<file path="src/rtl/sos_request_sequencer.sv">
// Queues N requests, issues them one at a time to the sum-of-squares block and returns {N, sum}; N=0 is answered locally.
// Latency: push to N_valid 2 cycles, sum_valid to res_valid/ack 1 cycle. Backpressure: req_ready=!full; FSM holds in IDLE while the result is unaccepted.
// Optional checker enabled by SOS_CHECK_EN: compares sum_out with N(N+1)(2N+1)/6 and flags res_err.
module sos_request_sequencer #(
    parameter int DEPTH   = 4,
    parameter int N_W     = 3,
    parameter int SUM_W   = 8,
    parameter int TIMEOUT = 64
) (
    input  logic             Clk,
    input  logic             Rst,
    input  logic [N_W-1:0]   req_n,
    input  logic             req_valid,
    output logic             req_ready,
    output logic [N_W-1:0]   N,
    output logic             N_valid,
    input  logic [SUM_W-1:0] sum_out,
    input  logic             sum_valid,
    output logic             ack,
    output logic [N_W-1:0]   res_n,
    output logic [SUM_W-1:0] res_data,
    output logic             res_valid,
    input  logic             res_ready,
    output logic             res_timeout,
    output logic             res_err,
    output logic             busy
);
    localparam int AW = $clog2(DEPTH);
    localparam int TW = $clog2(TIMEOUT);

    typedef enum logic [1:0] {IDLE, ISSUE, WAIT, ACK} state_t;

    state_t         state;
    logic [N_W-1:0] mem [DEPTH];
    logic [AW-1:0]  wr_ptr;
    logic [AW-1:0]  rd_ptr;
    logic [AW:0]    count;
    logic [TW-1:0]  wd_cnt;
    logic [N_W-1:0] head;
    logic           full;
    logic           empty;
    logic           push;
    logic           pop;
    logic           head_zero;
    logic           res_free;
    logic           accept;
    logic           capture;
    logic           wd_expire;

    assign full      = (count == (AW+1)'(DEPTH));
    assign empty     = (count == '0);
    assign req_ready = !full;
    assign push      = req_valid && !full;
    assign head      = mem[rd_ptr];
    assign head_zero = (head == '0);
    assign accept    = res_valid && res_ready;
    assign res_free  = !res_valid || res_ready;
    // A still-asserted sum_valid blocks issue so a stale answer is never paired with the next N.
    assign pop       = (state == IDLE) && !empty && res_free && (head_zero || !sum_valid);
    assign capture   = (state == WAIT) && sum_valid;
    assign wd_expire = (state == WAIT) && !sum_valid && (wd_cnt == TW'(TIMEOUT-1));
    assign busy      = !empty || (state != IDLE);

    always_ff @(posedge Clk) begin
        if (push) begin
            mem[wr_ptr] <= req_n;
        end
    end

    always_ff @(posedge Clk or negedge Rst) begin
        if (!Rst) begin
            wr_ptr <= '0;
            rd_ptr <= '0;
            count  <= '0;
        end else begin
            if (push) begin
                wr_ptr <= wr_ptr + AW'(1);
            end
            if (pop) begin
                rd_ptr <= rd_ptr + AW'(1);
            end
            case ({push, pop})
                2'b10:   count <= count + (AW+1)'(1);
                2'b01:   count <= count - (AW+1)'(1);
                default: count <= count;
            endcase
        end
    end

    always_ff @(posedge Clk or negedge Rst) begin
        if (!Rst) begin
            state       <= IDLE;
            N           <= '0;
            N_valid     <= 1'b0;
            ack         <= 1'b0;
            wd_cnt      <= '0;
            res_valid   <= 1'b0;
            res_n       <= '0;
            res_data    <= '0;
            res_timeout <= 1'b0;
        end else begin
            N_valid <= 1'b0;
            ack     <= 1'b0;
            if (accept) begin
                res_valid   <= 1'b0;
                res_n       <= '0;
                res_data    <= '0;
                res_timeout <= 1'b0;
            end
            case (state)
                IDLE: begin
                    if (pop) begin
                        if (head_zero) begin
                            res_valid   <= 1'b1;
                            res_n       <= '0;
                            res_data    <= '0;
                            res_timeout <= 1'b0;
                        end else begin
                            N       <= head;
                            N_valid <= 1'b1;
                            state   <= ISSUE;
                        end
                    end
                end
                ISSUE: begin
                    wd_cnt <= '0;
                    state  <= WAIT;
                end
                WAIT: begin
                    if (sum_valid) begin
                        res_valid   <= 1'b1;
                        res_n       <= N;
                        res_data    <= sum_out;
                        res_timeout <= 1'b0;
                        ack         <= 1'b1;
                        state       <= ACK;
                    end else if (wd_expire) begin
                        // Dead compute block: report a zero result flagged as timed out, no ack.
                        res_valid   <= 1'b1;
                        res_n       <= N;
                        res_data    <= '0;
                        res_timeout <= 1'b1;
                        state       <= IDLE;
                    end else begin
                        wd_cnt <= wd_cnt + TW'(1);
                    end
                end
                ACK: begin
                    state <= IDLE;
                end
                default: begin
                    state <= IDLE;
                end
            endcase
        end
    end

`ifdef SOS_CHECK_EN
    localparam int CW = 3*N_W + 2;

    logic [CW-1:0] n_ext;
    logic [CW-1:0] sos_ref;
    logic          chk_mismatch;

    assign n_ext        = CW'(N);
    assign sos_ref      = (n_ext * (n_ext + CW'(1)) * ((n_ext << 1) + CW'(1))) / CW'(6);
    assign chk_mismatch = ({{CW{1'b0}}, sum_out} != {{SUM_W{1'b0}}, sos_ref});

    always_ff @(posedge Clk or negedge Rst) begin
        if (!Rst) begin
            res_err <= 1'b0;
        end else if (capture) begin
            res_err <= chk_mismatch;
        end else if (accept || wd_expire || (pop && head_zero)) begin
            res_err <= 1'b0;
        end
    end
`else
    assign res_err = 1'b0;
`endif

endmodule

</file>
<file path="config.mk">
export PLATFORM = asap7
export DESIGN_NAME = sos_request_sequencer
export DESIGN_NICKNAME = d
export VERILOG_FILES = /design/src/rtl/sos_request_sequencer.sv
export SDC_FILE = /design/constraint.sdc
export NUM_CORES = 1
export LEC_CHECK = 0
export ABC_AREA = 1
export BUFFER_PORTS_ARGS = -buffer_cell BUFx4_ASAP7_75t_R
export CORE_MARGIN = 1.5
export CORE_UTILIZATION = 35
export CORNER = TC
export CTS_BUF_LIST = BUFx4_ASAP7_75t_R
export DETAILED_ROUTE_END_ITERATION = 8
export PLACE_DENSITY = 0.6
export SLEW_MARGIN = 0
export SYNTH_ARGS = -nofsm -noshare
export SYNTH_HDL_FRONTEND = slang
export SYNTH_SLANG_ARGS = --single-unit
</file>
<file path="constraint.sdc">
# times in ps, capacitances in fF
create_clock -name Clk -period 425 [get_ports Clk]
set_clock_uncertainty 20 [all_clocks]
set_input_delay 21.25 -clock Clk [delete_from_list [all_inputs] [get_ports Clk]]
set_output_delay 21.25 -clock Clk [all_outputs]
set_load 0.5 [all_outputs]
</file>
==> results of run 1 <==
## Yosys cell counts, drive strengths merged
master and number:
NAND3 2, AOI22 4, BUF 6, NOR3 1, DFFHQN 12, TIELO 1, AO21 30, NAND2 21
INV 47, AND3 5, TIEHI 1, OAI21 13, AO32 2, NOR2 47, DFFASRHQN 33, AND2 6
XOR2 7, OR3 8, OA21 12, AOI21 7
## stage by stage
stage	std cells	cell area (sq um)	setup WS, ps	power, uW	hold WS, ps
after floorplan	297	37.5	110	569	-19.9
after global placement	400	42.5	83.1	632	22.0
after detailed placement	400	42.5	74.0	634	20.9
after CTS	439	45.5	76.5	706	3.46
after global routing	439	45.5	62.4	731	1.92
final	439	45.5	75.9	701	0.894
## cell families (layout without fill, tap and decap cells)
| kind of cell | count (synthesis) | count (layout) |
|---|---|---|
| AO/OA/AOI/OAI | 68 | 68 |
| XOR/XNOR | 7 | 7 |
| buffers and inverters | 53 | 121 |
| flip-flops | 45 | 45 |
| other | 2 | 34 |
| AND/OR/NAND/NOR | 90 | 90 |
## critical path, stage by stage, from the launching register on
cell and delay [ps]:
DFFASRHQNx1 110, INVx8 21, NOR2x1 16, NOR2x1 20, NOR2x2 18, NOR3x1 20
AOI21x1 38, XOR2x1 39, XOR2x1 26
## registers in the layout, summed over array words and instances, names as in the netlist
signal and flops:
N 3, N_valid 1, ack 1, count 3, mem 12, rd_ptr 2
res_data 8, res_n 3, res_timeout 1, res_valid 1, state 2, wd_cnt 6
wr_ptr 2
## layout by cell type, fill, tap and decap left out, drive strengths merged
cell       count
BUF           71
INV           50
NOR2          47
DFFASRHQN     33
TIEHI         33
AO21          30
NAND2         21
OAI21         13
OA21          12
DFFHQN        12
OR3            8
AOI21          7
XOR2           7
AND2           6
AND3           5
AOI22          4
NAND3          2
AO32           2
NOR3           1
TIELO          1
## power by group through the flow
stage                     clock network [uW]  registers [uW]  logic (uW)
after detailed placement                   0             263         372
final                                   68.2             258         374
after global placement                     0             263         369
after global routing                    72.6             262         397
after floorplan                            0             248         321
after CTS                               69.2             258         378
## worst max path at each step
| stage | from | endpoint |
|---|---|---|
| after floorplan | state[1] | count[0] |
| after global routing | rd_ptr[1] | count[0] |
| after global placement | rd_ptr[1] | count[0] |
| after detailed placement | rd_ptr[1] | count[0] |
| final | rd_ptr[1] | count[0] |
| after CTS | rd_ptr[1] | count[0] |
## layer usage
metal	global-route usage, %	up-vias
M7	0	-
M4	1.55	15
M3	8.60	82
M6	0	0
M2	11.1	1256
M5	1.04	0
M1	-	993
## final cells by class
cell class / count / area [sq um]
Sequential cell: 45 / 16.0
Tap cell: 74 / 2.16
Fill cell: 554 / 55.4
Multi-Input combinational cell: 165 / 17.0
Clock buffer: 5 / 0.510
Inverter: 47 / 2.29
Clock inverter: 3 / 0.233
Timing Repair Buffer: 66 / 5.83
Tie cell: 34 / 1.49
==> run metrics, run 1 <==
Ports=37; Leakage Power=0.0321 uW; leading area contributor after synthesis=DFFASRHQNx1; first-pass GRT wire length=between 1000 and 1500 um; starting density of the core=35.8%; vias per inst=5.34; largest family of logic cells by synthesized area=simple AND/OR/NAND/NOR gates; Slew headroom=between 50 and 60%; Worst Path Max Fanout=7; Syn Std Cell Area=36.1 sq um; Worst setup SP type=flop; Req. time, crit path=about 440 ps; Die ar.=~170 sq um; DP HPWL=483 um; drt pass-1 iters=3; Fin Setup TNS=0 ps; share of layout cells above drive strength 1=32.9%; fin util=45.1%; power share of the sequential group=36.8%; Net Sw Frac=41.9%; maxcap violations=0; global route overflow=0; share of the clock period used by the worst path after layout=82.1%; R2R Setup Slk=76 ps; CTS buffer count=5; per-cell routed wire length=about 1.4 um; antenna cells=0; worst skew pair latency=58 ps; Syn Inst Count=roughly 270; Peak Freq=roughly 2.9 GHz; synthesized-area fraction occupied by and/or/nand/nor cells=24.2%; Area Growth Syn to Fin=25.9%; Comb power frac=about 53%; CTS Root Cell=BUFx4; nets@finish=380; Pint=407 uW; wire length on M4=about 38 um; Synth area leaders=DFFASRHQNx1 35%, NOR2x1 9.9%, DFFHQNx1 9.7%; Clk pwr share=under 10%; Synth Warn #=1; # port buffers=35; P_sw=293 uW; Post-Syn Area per Cell=0.136 sq um; RR Endpoint=count[0]; synth unique cells=31; TritonCTS Sinks=45; Total GRT Usage=4.56%; Total Wirelength=634 um; setup repair bufs after CTS=0; Peak VDD IR=approximately 3800 uV; XOR/XNOR Fraction of Synth Area=3.19%; Worst Hold Class=input pin to async pin; chip width=roughly 13 um; Tmin final=349 ps; Final Hold Vio Count=0; FF+latch count, synth=45; hold_buf cts=31; Slew @ Worst Pin=153 ps; crit path capture type=flop; clk buf depth=2; status=finished clean; post-synthesis sequential area ratio=44.3%; Worst EP arrival=369 ps; clock slew at reported path FFs=28 ps; DR DRC count=0; cts repair resizes=0; Initial DRC Count=13; Final Setup Violations=0; post-synth top area share=about a third; RSZ-0062 raised after global routing=false; area share of fa/ha/maj cells after synthesis=0%; Top Layer Used=M5; routed wl M3=294 um; Die Ht=13.2 um; Max Slew Vio Count=0; Pwr Density=roughly 15000 mW/mm^2; post-synthesis compound-gate area fraction=19.6%; via count=2346; routed length on M2=~290 um; kind of critical path=flop to flop; Worst R2R Start=rd_ptr[1]; GPL Wtd Cong=a little over 0.5; H-tree depth=2; largest net degree at the start of global routing=34; cell depth of the worst flop-to-flop path=8; Core Box Area=roughly 100 sq um; Rows=37; vias in the first global route=between 2000 and 2500; CTS tree=built; remaining antenna violation count after routing=0
Note: power is estimated with default switching activity, not from simulation.
==> run 2: changes to the inputs <==
==> constraint.sdc (replaced) <==
# times in ps, capacitances in fF
create_clock -name Clk -period 340 [get_ports Clk]
set_clock_uncertainty 20 [all_clocks]
set_input_delay 17 -clock Clk [delete_from_list [all_inputs] [get_ports Clk]]
set_output_delay 17 -clock Clk [all_outputs]
set_load 0.5 [all_outputs]
==> run 2 against run 1 <==
Against the previous run:
- the flow now finishes with violations (negative hold slack)
- total power increased by 27%
- critical path depth is 2 higher
- global-route usage hardly changed
- maximum frequency rose by 9.0%
==> run metrics, run 2 (same netlist as run 1, synthesis figures left out) <==
Peak VDD IR=4730 uV (was 3790 uV); Worst EP arrival=354 ps (was 369 ps); remaining antenna violation count after routing=0 (unchanged); WP buf/inv=3 (was 1); Worst Hold Class=input pin to async pin (unchanged); drt pass-1 iters=3 (unchanged); first-pass GRT wire length=1080 um (was 1060 um); share of the clock period used by the worst path after layout=94.2% (was 82.1%); sequential cell area=16.0 sq um (unchanged); share of layout cells above drive strength 1=34.5% (was 32.9%); Area Growth Syn to Fin=28.0% (was 25.9%); fillers=532 (was 554); per-cell routed wire length=1.43 um (was 1.44 um); Worst Path Max Fanout=9 (was 7); routed length on M2=294 um (was 288 um); routed wl M3=295 um (was 294 um); R2R Setup Slk=20 ps (was 76 ps); global route overflow=0 (unchanged); clk buf depth=2 (unchanged); Die ar.=173 sq um (unchanged); setup ws final=19.7 ps (was 75.9 ps); Req. time, crit path=373 ps (was 445 ps); delay-heaviest family, CP=simple AND/OR/NAND/NOR gates (was flip-flops); placed insts=405 (was 400); Slowest-stage cell, CP=DFFASRHQNx1 (unchanged); Slew headroom=53.5% (was 52.3%); status=finished, violations left (was finished clean); # port buffers=35 (unchanged); worst skew pair latency=57 ps (was 58 ps); via count=2426 (was 2346); GPL Wtd Cong=0.511 (was 0.515); RR Endpoint=res_data[3] (was count[0]); Total GRT Usage=4.59% (was 4.56%); Leakage Power=0.0330 uW (was 0.0321 uW); Core Box Area=101 sq um (unchanged); DR DRC count=0 (unchanged); Critical Path, Cell by Cell=NOR2x2, INVx2, OR3x2, NOR2x2, INVx3, NAND2x2, INVx3, NOR2x2, NOR2x1, AO21x2 (was INVx8, NOR2x1, NOR2x1, NOR2x2, NOR3x1, AOI21x1, XOR2x1, XOR2x1); RSZ-0062 raised after global routing=false (unchanged); Pwr Density=19200 mW/mm^2 (was 15400 mW/mm^2); commonest cells after routing, fill and taps aside=41 x NOR2x1, 41 x BUFx4, 39 x INVx1, 35 x BUFx2 (was 41 x NOR2x1, 40 x BUFx4, 39 x INVx1, 33 x DFFASRHQNx1, 33 x TIEHIx1); crit path capture type=flop (unchanged); vias in the first global route=2274 (was 2193); Total Wirelength=640 um (was 634 um); Worst R2R Start=wd_cnt[0] (was rd_ptr[1]); DP HPWL=487 um (was 483 um); TritonCTS Sinks=45 (unchanged); Crit path top cell by count=NOR2x2; Rows=37 (unchanged); H-tree depth=2 (unchanged); Total Power=888 uW (was 701 uW); CTS tree=built (unchanged); area of the multi-input gates=17.0 sq um (unchanged); setup repair bufs after CTS=0 (unchanged); Fin Setup TNS=0 ps (unchanged); final non-filler cell total=448 (was 439); Tmin final=320 ps (was 349 ps); starting density of the core=35.8% (unchanged); cell depth of the worst flop-to-flop path=10 (was 8); CTS buffer count=5 (unchanged); maxcap violations=0 (unchanged); Reg with most FFs=mem (unchanged); Slew @ Worst Pin=149 ps (was 153 ps); antenna cells=0 (unchanged); nets@finish=389 (was 380); chip width=13.2 um (unchanged); final hold slack=-0.687 ps (was 0.894 ps); largest registers=mem (12), res_data (8), wd_cnt (6) (unchanged); Final Hold Vio Count=2 (was 0); Peak Freq=3.12 GHz (was 2.86 GHz); Die Ht=13.2 um (unchanged); vias per inst=5.42 (was 5.34); clock slew at reported path FFs=26 ps (was 28 ps); max FFs per register=12 (unchanged); largest net degree at the start of global routing=34 (unchanged); Max Slew Vio Count=0 (unchanged); Ports=37 (unchanged); Worst setup SP type=flop (unchanged); Final Setup Violations=0 (unchanged); Place WS=20.7 ps (was 74.0 ps); critical path's largest stage delay=79 ps (was 110 ps); CTS Root Cell=BUFx4 (unchanged); wire length on M4=36 um (was 38 um); violations in the final reports=negative hold slack; Initial DRC Count=39 (was 13); kind of critical path=flop to flop (unchanged)
run 2: cell types whose count changed in the layout (fill, tap and decap cells not counted), sizes merged:
| cell | before | now |
|---|---|---|
| BUF | 71 | 81 |
| INV | 50 | 49 |
run 2: layout make-up:
type / instances / area share, %
clock buffers: 6 / 1.32
clock inverters: 2 / 0.315
inverters: 47 / 4.95
multi-input cells: 165 / 36.7
flip-flops and latches: 45 / 34.6
well taps: 74 / 4.67
tie cells: 34 / 3.22
repair buffers: 75 / 14.2
run 2: timing repair:
item | CTS | global route
hold endpoints to repair | 61 | 2
gates resized for setup | 0 | 0
hold buffers | 33 | 2
endpoints found under the setup margin | 0 | 0
run 2: routing by layer:
| layer | GRT usage, % | up-vias | part of all wire, % |
|---|---|---|---|
| M1 | - | 1009 | - |
| M2 | 11.5 | 1319 | 46 |
| M3 | 8.41 | 83 | 46 |
| M4 | 1.60 | 15 | 5.6 |
| M5 | 0.995 | 0 | 2.0 |
| M6 | 0 | 0 | 0 |
| M7 | 0 | - | 0 |
run 2: worst reg2reg max path: stages (launching register included):
cell and delay [ps]:
DFFASRHQNx1 79, NOR2x2 21, INVx2 15, OR3x2 41, NOR2x2 19, INVx3 13
NAND2x2 27, INVx3 14, NOR2x2 26, NOR2x1 17, AO21x2 27
run 2: how the worst max path moves through the flow:
stage / depth (start not counted) / endpoint / slack [ps] / start
detailed placement: 9 / wd_cnt[0] / 21 / wd_cnt[0]
global placement: 10 / res_data[5] / 22 / wd_cnt[0]
floorplan: 7 / count[0] / 25 / state[1]
global route: 10 / res_data[0] / 9 / wd_cnt[0]
CTS: 10 / res_data[3] / 20 / wd_cnt[0]
finish: 10 / res_data[3] / 20 / wd_cnt[0]
run 2: metrics by stage:
| stage | hold slack [ps] | util [%] | instance area (sq um) |
|---|---|---|---|
| after floorplan | -24.2 | - | 37.5 |
| after global placement | 16.9 | 42.6 | 42.9 |
| after detailed placement | 16.9 | 42.6 | 42.9 |
| after CTS | 0.0632 | 45.7 | 46.1 |
| after global routing | 0.0271 | 45.8 | 46.2 |
| final | -0.687 | 45.8 | 46.2 |
run 2: power by group:
group	leakage (uW)	switching, uW	internal [uW]
registers	0.00809	54.1	254
logic	0.0240	260	235
clock network	0.000870	50.9	34.3
==> run 3: changes to the inputs <==
--- a/config.mk
+++ b/config.mk
@@ -7,10 +7,10 @@
 export LEC_CHECK = 0
 export ABC_AREA = 1
 export BUFFER_PORTS_ARGS = -buffer_cell BUFx4_ASAP7_75t_R
+export CORE_ASPECT_RATIO = 1.5
 export CORE_MARGIN = 1.5
 export CORE_UTILIZATION = 35
 export CORNER = TC
-export CTS_BUF_LIST = BUFx4_ASAP7_75t_R
 export DETAILED_ROUTE_END_ITERATION = 8
 export PLACE_DENSITY = 0.6
 export SLEW_MARGIN = 0
==> run 3 against run 2 <==
Against the previous run:
- the run still ends with negative hold slack unresolved
- die area increased by 0.72%
- sequential cell count unchanged
- total power increased by 0.92%
- setup slack got worse by 0.41 ps
- via count increased by 2.1%
- design area increased by 1.5%
- sequential power about the same
- clock-buffer cell count increased by 1
- hold slack got worse by 1.2 ps
- cell count increased by 3.8%
- critical path type unchanged
- critical endpoint is now res_data[5]
- largest cell class unchanged
==> run metrics, run 3 (same netlist as run 1, synthesis figures left out) <==
status=finished, violations left (unchanged); violations in the final reports=negative hold slack (unchanged); Total GRT Usage=4.89% (was 4.59%); Slew @ Worst Pin=147 ps (was 149 ps); RSZ-0062 raised after global routing=false (unchanged); Total Wirelength=671 um (was 640 um); max FFs per register=12 (unchanged); RR Endpoint=res_data[5] (was res_data[3]); Tmin final=321 ps (was 320 ps); DR DRC count=0 (unchanged); GPL Wtd Cong=0.521 (was 0.511); post-placement cell area=43.6 sq um (was 42.9 sq um); Fin Setup TNS=0 ps (unchanged); placed insts=422 (was 405); Worst Path Max Fanout=9 (unchanged); crit path capture type=flop (unchanged); Req. time, crit path=373 ps (about the same); Slew headroom=54.1% (was 53.5%); share of the clock period used by the worst path after layout=94.3% (was 94.2%); Slowest-stage cell, CP=DFFASRHQNx1 (unchanged); Die ar.=174 sq um (was 173 sq um); share of layout cells above drive strength 1=34.7% (was 34.5%); starting density of the core=36.0% (was 35.8%); global route overflow=0 (unchanged); largest registers=mem (12), res_data (8), wd_cnt (6) (unchanged); crit path to=res_data[5] (was res_data[3]); Rows=45 (was 37); antenna cells=0 (unchanged); routed wl M3=371 um (was 295 um); clk buf depth=2 (unchanged); final non-filler cell total=465 (was 448); Total Power=896 uW (was 888 uW); wire length on M4=43 um (was 36 um); Worst EP arrival=354 ps (about the same); Leakage Power=0.0332 uW (was 0.0330 uW); DP HPWL=505 um (was 487 um); Peak VDD IR=3640 uV (was 4730 uV); worst skew pair latency=57 ps (about the same); Ports=37 (unchanged); Initial DRC Count=40 (was 39); CTS Root Cell=BUFx4 (unchanged); Final Hold Vio Count=11 (was 2); per-cell routed wire length=1.44 um (was 1.43 um); Critical Path, Cell by Cell=NOR2x2, INVx2, OR3x2, NOR2x2, INVx3, NAND2x2, INVx3, NOR2x2, NOR2x1, AO21x2 (unchanged); drt pass-1 iters=3 (unchanged); Worst setup SP type=flop (unchanged); clock slew at reported path FFs=25 ps (was 26 ps); maxcap violations=0 (unchanged); Crit path top cell by count=NOR2x2 (unchanged); TritonCTS Sinks=45 (unchanged); vias per inst=5.32 (was 5.42); critical path's largest stage delay=80 ps (was 79 ps); via count=2476 (was 2426); remaining antenna violation count after routing=0 (unchanged); Pwr Density=19100 mW/mm^2 (was 19200 mW/mm^2); fin util=46.8% (was 45.8%); Area Growth Syn to Fin=29.9% (was 28.0%); most common cell after layout, fill and taps aside=NOR2x1; cts repair resizes=0 (unchanged); Peak Freq=3.12 GHz (about the same); CTS buffer count=5 (unchanged); commonest cells after routing, fill and taps aside=41 x NOR2x1, 40 x BUFx4, 39 x INVx1, 37 x BUFx2 (was 41 x NOR2x1, 41 x BUFx4, 39 x INVx1, 35 x BUFx2); final hold slack=-1.88 ps (was -0.687 ps); cell depth of the worst flop-to-flop path=10 (unchanged); final instance area=46.9 sq um (was 46.2 sq um); Core Box Area=100 sq um (was 101 sq um); vias in the first global route=2412 (was 2274); nets@finish=391 (was 389); Die Ht=15.4 um (was 13.2 um); routed length on M2=239 um (was 294 um); chip width=11.3 um (was 13.2 um); largest net degree at the start of global routing=34 (unchanged); Max Slew Vio Count=0 (unchanged); H-tree depth=2 (unchanged); Worst R2R Start=wd_cnt[0] (unchanged); CTS tree=built (unchanged); # port buffers=35 (unchanged); CP startpoint=wd_cnt[0] (unchanged); Worst Hold Class=input pin to async pin (unchanged); R2R Setup Slk=19 ps (was 20 ps); first-pass GRT wire length=1110 um (was 1080 um); Reg with most FFs=mem (unchanged); kind of critical path=flop to flop (unchanged); Final Setup Violations=0 (unchanged)
==> run 3: changes by cell type in the layout (fill, tap and decap cells not counted), sizes merged <==
cell and change:
BUF +3, INV -2
==> run 3: how the worst min path moves through the flow <==
stage / from / to / slack [ps] / depth (start not counted)
floorplan: Rst / N[0] / -24 / 0
global placement: Rst / res_data[2] / 15 / 1
detailed placement: Rst / res_data[2] / 16 / 1
CTS: Rst / res_data[2] / 0.08 / 3
global route: Rst / res_data[6] / 0.2 / 3
finish: Rst / res_data[1] / -2 / 3
==> run 3: power breakdown <==
group | total, uW | switching [uW] | internal, uW
sequential | 305 | 51.6 | 254
clock | 87.9 | 48.4 | 39.5
combinational | 503 | 264 | 239
==> run 3: per-layer routing <==
| layer | part of all wire [%] | GRT usage [%] |
|---|---|---|
| M2 | 36 | 9.41 |
| M3 | 55 | 10.8 |
| M4 | 6.4 | 1.66 |
| M5 | 2.5 | 1.63 |
| M6 | 0 | 0 |
| M7 | 0 | 0 |
==> run 3: cell type report <==
type | instances | area [sq um]
fillers | 545 | 53.5
multi-input cells | 165 | 17.0
flip-flops and latches | 45 | 16.0
repair buffers | 77 | 6.78
well taps | 90 | 2.62
inverters | 47 | 2.29
tie cells | 34 | 1.49
clock buffers | 7 | 0.758
==> run 3: stage by stage <==
step | hold WS, ps | setup slack, ps
4_1_cts | 0.0841 | 17.3
5_1_grt | 0.238 | 7.16
2_1_floorplan | -24.2 | 25.2
3_3_place_gp | 15.2 | 20.2
6_report | -1.88 | 19.3
3_5_place_dp | 15.6 | 19.6
==> run 3: timing repair <==
item | CTS | global route
endpoints found under the hold margin | 60 | 6
hold buffers | 30 | 6
setup buffers | 0 | 0
==> run 3: worst max-delay path: cells and delay by family (launching register included) <==
family | cells | cell delay, ps
AOI/OAI and AO/OA | 1 | 26
buffers and inverters | 3 | 40
DFF | 1 | 80
and+or+nand+nor | 6 | 148
